$ cat src/rtl/mux4_rr_arbiter.sv
// Round-robin arbiter driving a shared 4:1 mux (select + one-hot grant), with bounded hold; MUX4_ARB_LOCK_EN adds a lock input.
// Latency: grant registered one cycle after a request is sampled; every release/preemption inserts one dead cycle.
// Backpressure: requesters hold req high while they need the mux; non-owners wait until the next arbitration point.
module mux4_rr_arbiter #(
  parameter int MAX_HOLD = 16,
  parameter int CNT_W    = 5
) (
  input  logic             clk,
  input  logic             rst_n,
  input  logic [3:0]       req,
`ifdef MUX4_ARB_LOCK_EN
  input  logic             lock,
`endif
  output logic [3:0]       gnt,
  output logic [1:0]       s,
  output logic             valid,
  output logic [CNT_W-1:0] hold_cnt
);

  typedef enum logic [1:0] {IDLE, GRANT, GAP} state_t;

  // With the timeout disabled the counter simply saturates at its top value.
  localparam logic [CNT_W-1:0] HOLD_LAST =
    (MAX_HOLD == 0) ? {CNT_W{1'b1}} : CNT_W'(MAX_HOLD - 1);

  state_t           state_q, state_d;
  logic [1:0]       ptr_q, ptr_d;
  logic [3:0]       gnt_d;
  logic [1:0]       s_d;
  logic             valid_d;
  logic [CNT_W-1:0] hold_d;
  logic [1:0]       pick;
  logic             lock_act;
  logic             timeout;

`ifdef MUX4_ARB_LOCK_EN
  assign lock_act = lock;
`else
  assign lock_act = 1'b0;
`endif

  // Scan from farthest to nearest so the requester closest after ptr wins.
  function automatic logic [1:0] rr_pick(input logic [3:0] r, input logic [1:0] p);
    logic [1:0] idx;
    rr_pick = p;
    for (int k = 4; k >= 1; k--) begin
      idx = p + 2'(k);
      if (r[idx]) rr_pick = idx;
    end
  endfunction

  assign pick    = rr_pick(req, ptr_q);
  assign timeout = (MAX_HOLD != 0) && (hold_cnt == HOLD_LAST) &&
                   (|(req & ~gnt)) && !lock_act;

  always_comb begin
    state_d = state_q;
    ptr_d   = ptr_q;
    gnt_d   = gnt;
    s_d     = s;
    valid_d = valid;
    hold_d  = hold_cnt;
    case (state_q)
      IDLE, GAP: begin
        hold_d = '0;
        if (|req) begin
          state_d = GRANT;
          gnt_d   = 4'b0001 << pick;
          s_d     = pick;
          valid_d = 1'b1;
        end else begin
          state_d = IDLE;
          gnt_d   = 4'b0000;
          valid_d = 1'b0;
        end
      end
      GRANT: begin
        // Release wins over a coincident timeout; both land in GAP identically.
        if (!req[s] || timeout) begin
          state_d = GAP;
          gnt_d   = 4'b0000;
          valid_d = 1'b0;
          hold_d  = '0;
          ptr_d   = s;
        end else if (hold_cnt != HOLD_LAST) begin
          hold_d = hold_cnt + CNT_W'(1);
        end
      end
      default: state_d = IDLE;
    endcase
  end

  always_ff @(posedge clk or negedge rst_n) begin
    if (!rst_n) begin
      state_q  <= IDLE;
      ptr_q    <= 2'd3;
      gnt      <= 4'b0000;
      s        <= 2'd0;
      valid    <= 1'b0;
      hold_cnt <= '0;
    end else begin
      state_q  <= state_d;
      ptr_q    <= ptr_d;
      gnt      <= gnt_d;
      s        <= s_d;
      valid    <= valid_d;
      hold_cnt <= hold_d;
    end
  end

endmodule

$ cat config.mk
export PLATFORM = ihp-sg13g2
export DESIGN_NAME = mux4_rr_arbiter
export DESIGN_NICKNAME = d
export VERILOG_FILES = /design/src/rtl/mux4_rr_arbiter.sv
export SDC_FILE = /design/constraint.sdc
export NUM_CORES = 1
export LEC_CHECK = 0
export BUFFER_PORTS_ARGS = -buffer_cell sg13g2_buf_4
export CORE_AREA = 30 30 93 96
export DETAILED_ROUTE_END_ITERATION = 10
export DIE_AREA = 0 0 123 126
export PLACE_DENSITY = 0.58
export SETUP_SLACK_MARGIN = 0.4
export SLEW_MARGIN = 20
export SYNTH_ARGS = -nofsm -noshare
export SYNTH_HDL_FRONTEND = slang
export SYNTH_SLANG_ARGS = --single-unit
$ cat constraint.sdc
create_clock -name clk -period 3.5 [get_ports clk]
set_input_delay 0 -clock clk [delete_from_list [all_inputs] [get_ports clk]]
set_output_delay 0 -clock clk [all_outputs]
set_load 0.02 [all_outputs]
==> run_results.csv, run 1 <==
group,metric,value,unit
timing,fanout_violations,0,
timing,timing.setup.tns,0,ps
synthesis,yosysSeqAreaShare,0.494,
clocking,cts_hold_buffers,0,
timing,slew_headroom,0.868,
timing,fin_crit_sh,0.373,
drt,dr.pass1.iters,4,
cells_and_area,final_common_cell,"buf_4",
timing,fmax,766,MHz
cells_and_area,antenna_cells,0,
synthesis,ys_ff_latch,16,
setup_path,critical_path_class,"reg2reg",
power,p_clk_frac,0.094,
placement,io_buffers,17,
power,peakVddDrop,0.00381,V
power,power.switching,196,µW
cells_and_area,seqCellArea,784,µm²
clocking,cts_num_sinks,16,
clocking,tritoncts,"done",
cells_and_area,syn_to_final_growth,19.3,%
placement,dp_hpwl,2450,µm
synthesis,avgSynthCellArea,16.2,µm²
clocking,cts_buffers,5,
synthesis,syn_area,0.00159,mm²
cells_and_area,layout_common_cells,"17 x buf_4, 16 x dfrbpq_1, 13 x o21ai_1",
grt,antenna_found_initial,0,
grt,grt_pass1_vias,761,
clocking,clockRootBuffer,"buf_2",
synthesis,synth_cell_types,18,
setup_path,cp.arrival,1370,ps
power,power.density,360,mW/mm²
setup_path,cp-end-kind,"flip-flop",
flow_run,maxCapViolCount,0,
setup_path,critPathRequiredTime,3560,ps
power,pwr-share-seq,0.547,
grt,grt_max_degree,9,
clocking,clock_path_buffers,2,
synthesis,synth_top_area_cell,"dfrbpq_1",
clocking,cts_setup_buffers,0,
timing,hold_viol_final,0,
grt,grt-ovfl-total,0,
clocking,clkTransAtPathRegs,50,ps
cells_and_area,drive_above_1_share,0.197,
power,p_sw_frac,0.288,
floorplan,die_x,123,µm
cells_and_area,fin_nets,130,
floorplan,io_pins,18,
grt,grt_util_all_layers,0.0279,
drt,drc,0,
power,power.total,682,µW
clocking,htreeDepth,2,
floorplan,dieArea,0.0155,mm²
grt,grt_pass1_wl,4760,µm
drt,drtAntennaViolNets,0,
timing,tightest_slew,330,ps
floorplan,start_util,0.396,
min_path,hold_class,"in2reg",
synthesis,synth_top_cell_area_share,0.494,
drt,wire_per_inst,24.1,µm
setup_path,path_max_fanout,7,
drt,vias,719,
cells_and_area,n_fill_cell,246,
timing,fin_skew,0.660,ps
timing,period_minus_slack,1300,ps
synthesis,synth_area_leaders,"dfrbpq_1 49%, mux2_1 8.0%, o21ai_1 7.4%",
status,outcome,"complete, no violations",
timing,setup_viol,0,
setup_path,start_kind,"flip-flop",
floorplan,die_h,126,µm
placement,gp_congestion,0.497,
cells_and_area,multi_input_area,738,µm²
drt,vias_per_cell,5.89,
power,combinationalPowerShare,0.359,
synthesis,ys.warnings.count,1,
cells_and_area,fin_cells,122,
timing,rsz0062_at_grt,"no",
power,leakage,0.140,µW
drt,finalWirelength,2940,µm
synthesis,syn_inst,98,
placement,dp_cells,117,
clocking,clkLatencyLatePin,170,ps
timing,drv_slew,0,
synthesis,syn-num-nets,104,
clocking,postCtsResizedCells,0,
power,power.internal,485,µW
drt,drt_iter0_drc,35,
floorplan,core,0.00401,mm²
floorplan,rows,17,
floorplan,n_tap_cell,0,
[Yosys cell counts]
library cell / instances
nor4_1: 2
nand2_1: 6
o21ai_1: 13
nand2b_1: 5
mux4_1: 1
and3_1: 5
dfrbpq_1: 16
a21oi_2: 1
nand4_1: 1
nor2b_1: 3
or2_1: 3
nor3_1: 8
nand3_1: 5
nor2_1: 6
a21oi_1: 3
mux2_1: 7
nor2b_2: 1
inv_1: 12
[per-stage QoR]
step	cell area, µm²	hold WS [ps]	utilization	setup slack, ps
after global placement	1850	250	0.461	2250
final	1890	161	0.472	2200
after CTS	1890	155	0.472	2190
after global routing	1890	167	0.472	2070
after floorplan	1590	97.0	-	2290
after detailed placement	1850	251	0.461	2180
[power groups by stage]
stage	Sequential, µW	Clock [µW]	Combinational, µW
floorplan	387	0	147
global placement	376	0	251
detailed placement	378	0	251
CTS	374	66.2	251
global route	382	74.1	271
finish	373	64.2	245
[registers in the layout, indices dropped and copies added (netlist names)]
| name | cells |
|---|---|
| s | 2 |
| gnt | 4 |
| ptr_q | 2 |
| valid | 1 |
| state_q | 2 |
| hold_cnt | 5 |
[cell families (layout without fill, tap and decap cells)]
family          count (synthesis)  count (layout)  synth area share
flops                          16              16             0.494
compound gates                 17              17             0.101
mux                             8               8             0.104
simple gates                   45              45             0.261
buf+inv                        12              36            0.0411
[worst max-delay path: stages (launching register included)]
cell	delay [ps]
dfrbpq_1	220
nand3_1	210
nor2b_2	90
a21oi_2	130
o21ai_1	310
mux2_1	230
[per-layer routing]
metal,vias up,share of wire,routed length [µm],track usage
Metal1,401,-,-,-
Metal2,312,0.53,1560,0.0687
Metal3,6,0.46,1340,0.0457
Metal4,0,0.012,34,0
Metal5,-,0,0,0
[layout make-up]
cell class | instances | share of cell area
Clock buffer | 5 | 0.0239
Inverter | 12 | 0.0345
Multi-Input combinational cell | 70 | 0.390
Sequential cell | 16 | 0.414
Timing Repair Buffer | 19 | 0.138
[final timing paths]
check	to	startpoint	depth (start not counted)	slack [ps]
min in group asynchronous	s[1]	rst_n	2	250
max reg2reg	gnt[1]	hold_cnt[2]	5	2200
min reg2reg	valid	valid	2	310
max in group asynchronous	hold_cnt[3]	rst_n	2	3230
max	gnt[1]	hold_cnt[2]	5	2200
min	state_q[0]	req[2]	4	160
Note: power is estimated with default switching activity, not from simulation.
==> run 2, diff against run 1 <==
--- a/config.mk
+++ b/config.mk
@@ -9,7 +9,7 @@
 export CORE_AREA = 30 30 93 96
 export DETAILED_ROUTE_END_ITERATION = 10
 export DIE_AREA = 0 0 123 126
-export PLACE_DENSITY = 0.58
+export PLACE_DENSITY = 0.61
 export SETUP_SLACK_MARGIN = 0.4
 export SLEW_MARGIN = 20
 export SYNTH_ARGS = -nofsm -noshare
==> constraint.sdc (replaced) <==
create_clock -name clk -period 1.1 [get_ports clk]
set_input_delay 0 -clock clk [delete_from_list [all_inputs] [get_ports clk]]
set_output_delay 0 -clock clk [all_outputs]
set_load 0.02 [all_outputs]
==> run 2 against run 1 <==
  * Hold slack got worse by 21 ps
  * Sequential power increased to 3.2 times the previous value
  * Non-clock buffer count rose by 25
  * Clock power grew to 3.7 times the previous value
  * Via count rose by 18%
  * Global-route usage rose by 0.35 points
  * Final cell count increased by 22%
  * Critical endpoint is now gnt[0]
  * Highest routed layer unchanged
==> run_results.csv, run 2 (synthesis gave the netlist of run 1 again) <==
group,metric,value,unit
setup_path,cp-end-kind,"flip-flop",
clocking,clkTransAtPathRegs,50,ps
drt,wl_metal4,80,µm
placement,io_buffers,17,
timing,period_minus_slack,1030,ps
cells_and_area,final_common_cell,"buf_1",
floorplan,core,0.00401,mm²
grt,grt_use_metal2,0.0753,
floorplan,io_pins,18,
cells_and_area,top_regs,"hold_cnt (5), gnt (4)",
clocking,clkLatencyLatePin,180,ps
cells_and_area,multi_input_area,780,µm²
timing,hold_viol_final,0,
placement,pre_cts_ws,33.6,ps
grt,grt_busiest_layer,"Metal2",
cells_and_area,seqCellArea,804,µm²
cells_and_area,n_fill_cell,230,
floorplan,die_h,126,µm
cells_and_area,fin_nets,155,
cells_and_area,antenna_cells,0,
timing,fin_crit_sh,0.940,
drt,drt_iter0_drc,40,
cells_and_area,finalInstanceArea,0.00218,mm²
drt,drc,0,
drt,wl_metal2,1860,µm
cells_and_area,syn_to_final_growth,37.4,%
grt,grt_max_degree,9,
timing,rsz0062_at_grt,"yes",
setup_path,path_max_fanout,5,
placement,gp_congestion,0.496,
flow_run,maxCapViolCount,0,
timing,setup_slack,65.5,ps
grt,grt_pass1_vias,821,
floorplan,dieArea,0.0155,mm²
timing,timing.setup.tns,0,ps
power,power.density,1140,mW/mm²
timing,drv_slew,0,
placement,dp_cells,123,
floorplan,rows,17,
power,peakVddDrop,0.0135,V
power,leakage,0.126,µW
setup_path,critical_path_class,"reg2reg",
drt,wl_metal3,1630,µm
setup_path,start_kind,"flip-flop",
floorplan,start_util,0.396,
clocking,tritoncts,"done",
floorplan,n_tap_cell,0,
drt,vias_per_cell,5.70,
drt,wire_per_inst,24.0,µm
cells_and_area,largest_reg_flops,5,
grt,grtUsagemetal4,0,
setup_path,critPathRequiredTime,1160,ps
clocking,clock_path_buffers,2,
clocking,cts_num_sinks,16,
timing,setup_viol,0,
grt,antenna_found_initial,0,
clocking,htreeDepth,2,
placement,placed_area,0.00191,mm²
grt,grt_util_all_layers,0.0314,
min_path,hold_class,"in2reg",
grt,grt-ovfl-total,0,
placement,dp_hpwl,2560,µm
drt,drtAntennaViolNets,0,
drt,dr.pass1.iters,4,
grt,grt_pass1_wl,5280,µm
cells_and_area,layout_common_cells,"24 x buf_1, 17 x buf_4, 13 x o21ai_1",
status,outcome,"complete, no violations",
cells_and_area,top_register,"hold_cnt",
floorplan,die_x,123,µm
power,power.total,2490,µW
grt,gr-usage-metal3,0.0531,
clocking,clockRootBuffer,"buf_2",
timing,fmax,967,MHz
setup_path,cp.arrival,1100,ps
timing,slew_headroom,0.898,
drt,finalWirelength,3570,µm
timing,fanout_violations,0,
cells_and_area,fin_cells,149,
cells_and_area,drive_above_1_share,0.329,
timing,fin_skew,7.49,ps
clocking,cts_buffers,5,
timing,tightest_slew,255,ps
drt,vias,850,
run 2: cell types whose count changed in the layout (fill, tap and decap cells not counted), moves of 2 or more:
cell	before	now
dfrbpq_2	0	11
buf_2	5	9
nand2_1	6	4
buf_1	2	24
nor2_2	0	2
nand2_2	0	2
dfrbpq_1	16	5
nor2_1	6	4
run 2: final timing paths:
check,slack [ps],startpoint,cells after the start,end
max,70,hold_cnt[3],6,gnt[0]
min,140,req[0],4,s[1]
max reg2reg,70,hold_cnt[3],6,gnt[0]
min reg2reg,320,valid,2,valid
max in group asynchronous,810,rst_n,2,ptr_q[0]
min in group asynchronous,250,rst_n,2,gnt[2]
run 2: critical path, cell delays in order, from the launching register on:
cell and delay (ps):
dfrbpq_2 200, nor2b_2 110, nor2b_2 120, a21oi_2 80, o21ai_1 100, buf_2 140, mux2_1 170
run 2: routing by layer:
layer | vias to the layer above | part of all wire
Metal4 | 0 | 0.022
Metal3 | 18 | 0.46
Metal2 | 378 | 0.52
Metal1 | 454 | -
Metal5 | - | 0
run 2: report_power, final:
| group | total (µW) | internal [µW] | switching [µW] |
|---|---|---|---|
| Sequential | 1210 | 1080 | 135 |
| Combinational | 1040 | 552 | 487 |
| Clock | 236 | 110 | 126 |
run 2: area by class of cell:
type                    instances  area share
clock buffers                   7      0.0275
multi-input cells              70       0.358
repair buffers                 44       0.214
flip-flops and latches         16       0.369
inverters                      12      0.0324
run 2: timing repair:
| item | CTS | global route |
|---|---|---|
| hold buffers | 0 | 0 |
| setup endpoints to repair | 16 | 16 |
| setup buffers | 11 | 8 |
| pin swaps | 3 | 6 |
| gates resized for setup | 9 | 5 |
run 2: metrics by stage:
step / util / hold WS [ps]
6_report: 0.544 / 140
4_1_cts: 0.523 / 126
3_5_place_dp: 0.477 / 257
3_3_place_gp: 0.477 / 257
5_1_grt: 0.544 / 119
2_1_floorplan: - / 97.0
==> run 3, diff against run 2 <==
--- a/config.mk
+++ b/config.mk
@@ -5,11 +5,11 @@
 export SDC_FILE = /design/constraint.sdc
 export NUM_CORES = 1
 export LEC_CHECK = 0
-export BUFFER_PORTS_ARGS = -buffer_cell sg13g2_buf_4
 export CORE_AREA = 30 30 93 96
 export DETAILED_ROUTE_END_ITERATION = 10
 export DIE_AREA = 0 0 123 126
-export PLACE_DENSITY = 0.61
+export DONT_BUFFER_PORTS = 1
+export PLACE_DENSITY = 0.55
 export SETUP_SLACK_MARGIN = 0.4
 export SLEW_MARGIN = 20
 export SYNTH_ARGS = -nofsm -noshare
==> run 3 against run 2 <==
  * Fmax increased by 2.4%
  * Routed wire length decreased by 6.5%
  * Sequential power about the same
  * Sequential share of layout area increased by 4.2 points
  * Largest cell class unchanged
  * Largest power group unchanged
==> run_results.csv, run 3 (synthesis gave the netlist of run 1 again) <==
group,metric,value,unit
timing,drv_slew,0,
floorplan,n_tap_cell,0,
drt,drc,0,
clocking,clock_path_buffers,2,
cells_and_area,multi_input_area,789,µm²
grt,grt_pass1_wl,5000,µm
floorplan,die_h,126,µm
placement,placed_area,0.00172,mm²
power,peakVddDrop,0.00617,V
clocking,clkTransAtPathRegs,60,ps
power,power.density,1180,mW/mm²
timing,period_minus_slack,1010,ps
cells_and_area,syn_to_final_growth,22.6,%
drt,vias,784,
cells_and_area,largest_reg_flops,5,
timing,fin_crit_sh,0.918,
setup_path,path_buf_inv,1,
setup_path,slowest_stage,"dfrbpq_2",
timing,fin_hold_ws,18.7,ps
setup_path,start_kind,"flip-flop",
floorplan,core,0.00401,mm²
floorplan,dieArea,0.0155,mm²
placement,dp_hpwl,2520,µm
setup_path,cp-end-kind,"flip-flop",
timing,slew_headroom,0.903,
min_path,hold_class,"in2reg",
timing,hold_viol_final,0,
clocking,cts_buffers,5,
cells_and_area,antenna_cells,0,
cells_and_area,drive_above_1_share,0.237,
grt,grt_util_all_layers,0.0301,
grt,grt_max_degree,17,
placement,dp_cells,113,
flow_run,maxCapViolCount,0,
clocking,clockRootBuffer,"buf_2",
cells_and_area,fin_cells,131,
cells_and_area,fin_nets,138,
timing,fanout_violations,0,
cells_and_area,top_register,"hold_cnt",
power,power.total,2310,µW
floorplan,start_util,0.396,
setup_path,critPathTopFamily,"simple AND/OR/NAND/NOR gates",
timing,tightest_slew,242,ps
floorplan,die_x,123,µm
grt,grt-ovfl-total,0,
cells_and_area,fin_util,0.486,
cells_and_area,seqCellArea,800,µm²
setup_path,critPathRequiredTime,1170,ps
timing,fmax,990,MHz
setup_path,max_stage_delay,190,ps
clocking,cts_num_sinks,16,
setup_path,cp.arrival,1080,ps
status,outcome,"complete, no violations",
setup_path,critPathMostFrequentCell,"nor2b_2",
floorplan,io_pins,18,
drt,wire_per_inst,25.5,µm
cells_and_area,layout_common_cells,"22 x buf_1, 13 x o21ai_1, 11 x inv_1",
setup_path,path_cells,"nor2b_2 -> nor2b_2 -> a21oi_2 -> o21ai_1 -> buf_2 -> mux2_1",
timing,setup_viol,0,
timing,fin_skew,14.1,ps
drt,drt_iter0_drc,40,
drt,dr.pass1.iters,4,
setup_path,critical_path_class,"reg2reg",
power,leakage,0.137,µW
grt,grt_pass1_vias,739,
floorplan,rows,17,
placement,io_buffers,0,
cells_and_area,n_fill_cell,245,
grt,antenna_found_initial,0,
drt,vias_per_cell,5.98,
clocking,tritoncts,"done",
timing,rsz0062_at_grt,"yes",
drt,finalWirelength,3340,µm
cells_and_area,finalInstanceArea,0.00195,mm²
placement,gp_congestion,0.488,
drt,drtAntennaViolNets,0,
cells_and_area,top_regs,"hold_cnt (5), gnt (4)",
cells_and_area,final_common_cell,"buf_1",
setup_path,path_max_fanout,5,
clocking,clkLatencyLatePin,190,ps
clocking,htreeDepth,2,
[run 3: area by class of cell]
| type | instances | area share |
|---|---|---|
| Inverter | 12 | 0.0363 |
| Multi-Input combinational cell | 70 | 0.405 |
| Sequential cell | 16 | 0.411 |
| Clock buffer | 6 | 0.0270 |
| Timing Repair Buffer | 27 | 0.120 |
[run 3: final timing paths]
| check | start | to | slack (ps) | cells after the start |
|---|---|---|---|---|
| setup reg to reg | hold_cnt[3] | gnt[2] | 90 | 6 |
| min in group asynchronous | rst_n | valid | 320 | 1 |
| max in group asynchronous | rst_n | hold_cnt[2] | 430 | 3 |
| setup / recovery | hold_cnt[3] | gnt[2] | 90 | 6 |
| hold reg to reg | s[0] | s[0] | 330 | 2 |
| hold / removal | req[0] | s[1] | 20 | 3 |
[run 3: what timing repair did]
item,in CTS,in global routing
cloned,0,0
pin swaps,7,1
gates resized for setup,9,7
endpoints found under the setup margin,16,24
hold endpoints to repair,16,0
hold buffers,1,0
setup buffers,8,1
[run 3: where the power goes]
| part | total [µW] | switching, µW | internal, µW |
|---|---|---|---|
| clock | 232 | 132 | 100 |
| sequential | 1200 | 129 | 1070 |
| combinational | 872 | 450 | 421 |
[run 3: metal layers]
| layer | track usage | routed length [µm] | up-vias |
|---|---|---|---|
| Metal1 | - | - | 418 |
| Metal2 | 0.0720 | 1730 | 353 |
| Metal3 | 0.0509 | 1570 | 13 |
| Metal4 | 0 | 42 | 0 |
| Metal5 | 0 | 0 | - |
[run 3: through the flow]
stage | TNS [ps] | worst slack [ps]
2_1_floorplan | -204 | -51.3
3_3_place_gp | 0 | 59.3
3_5_place_dp | 0 | 48.5
4_1_cts | 0 | 95.4
5_1_grt | -0.547 | -0.547
6_report | 0 | 89.9
[run 3: tightest hold or removal path, cell delays in order]
cell and delay (ps):
nor3_2 30, nor2_2 90, a21oi_1 70
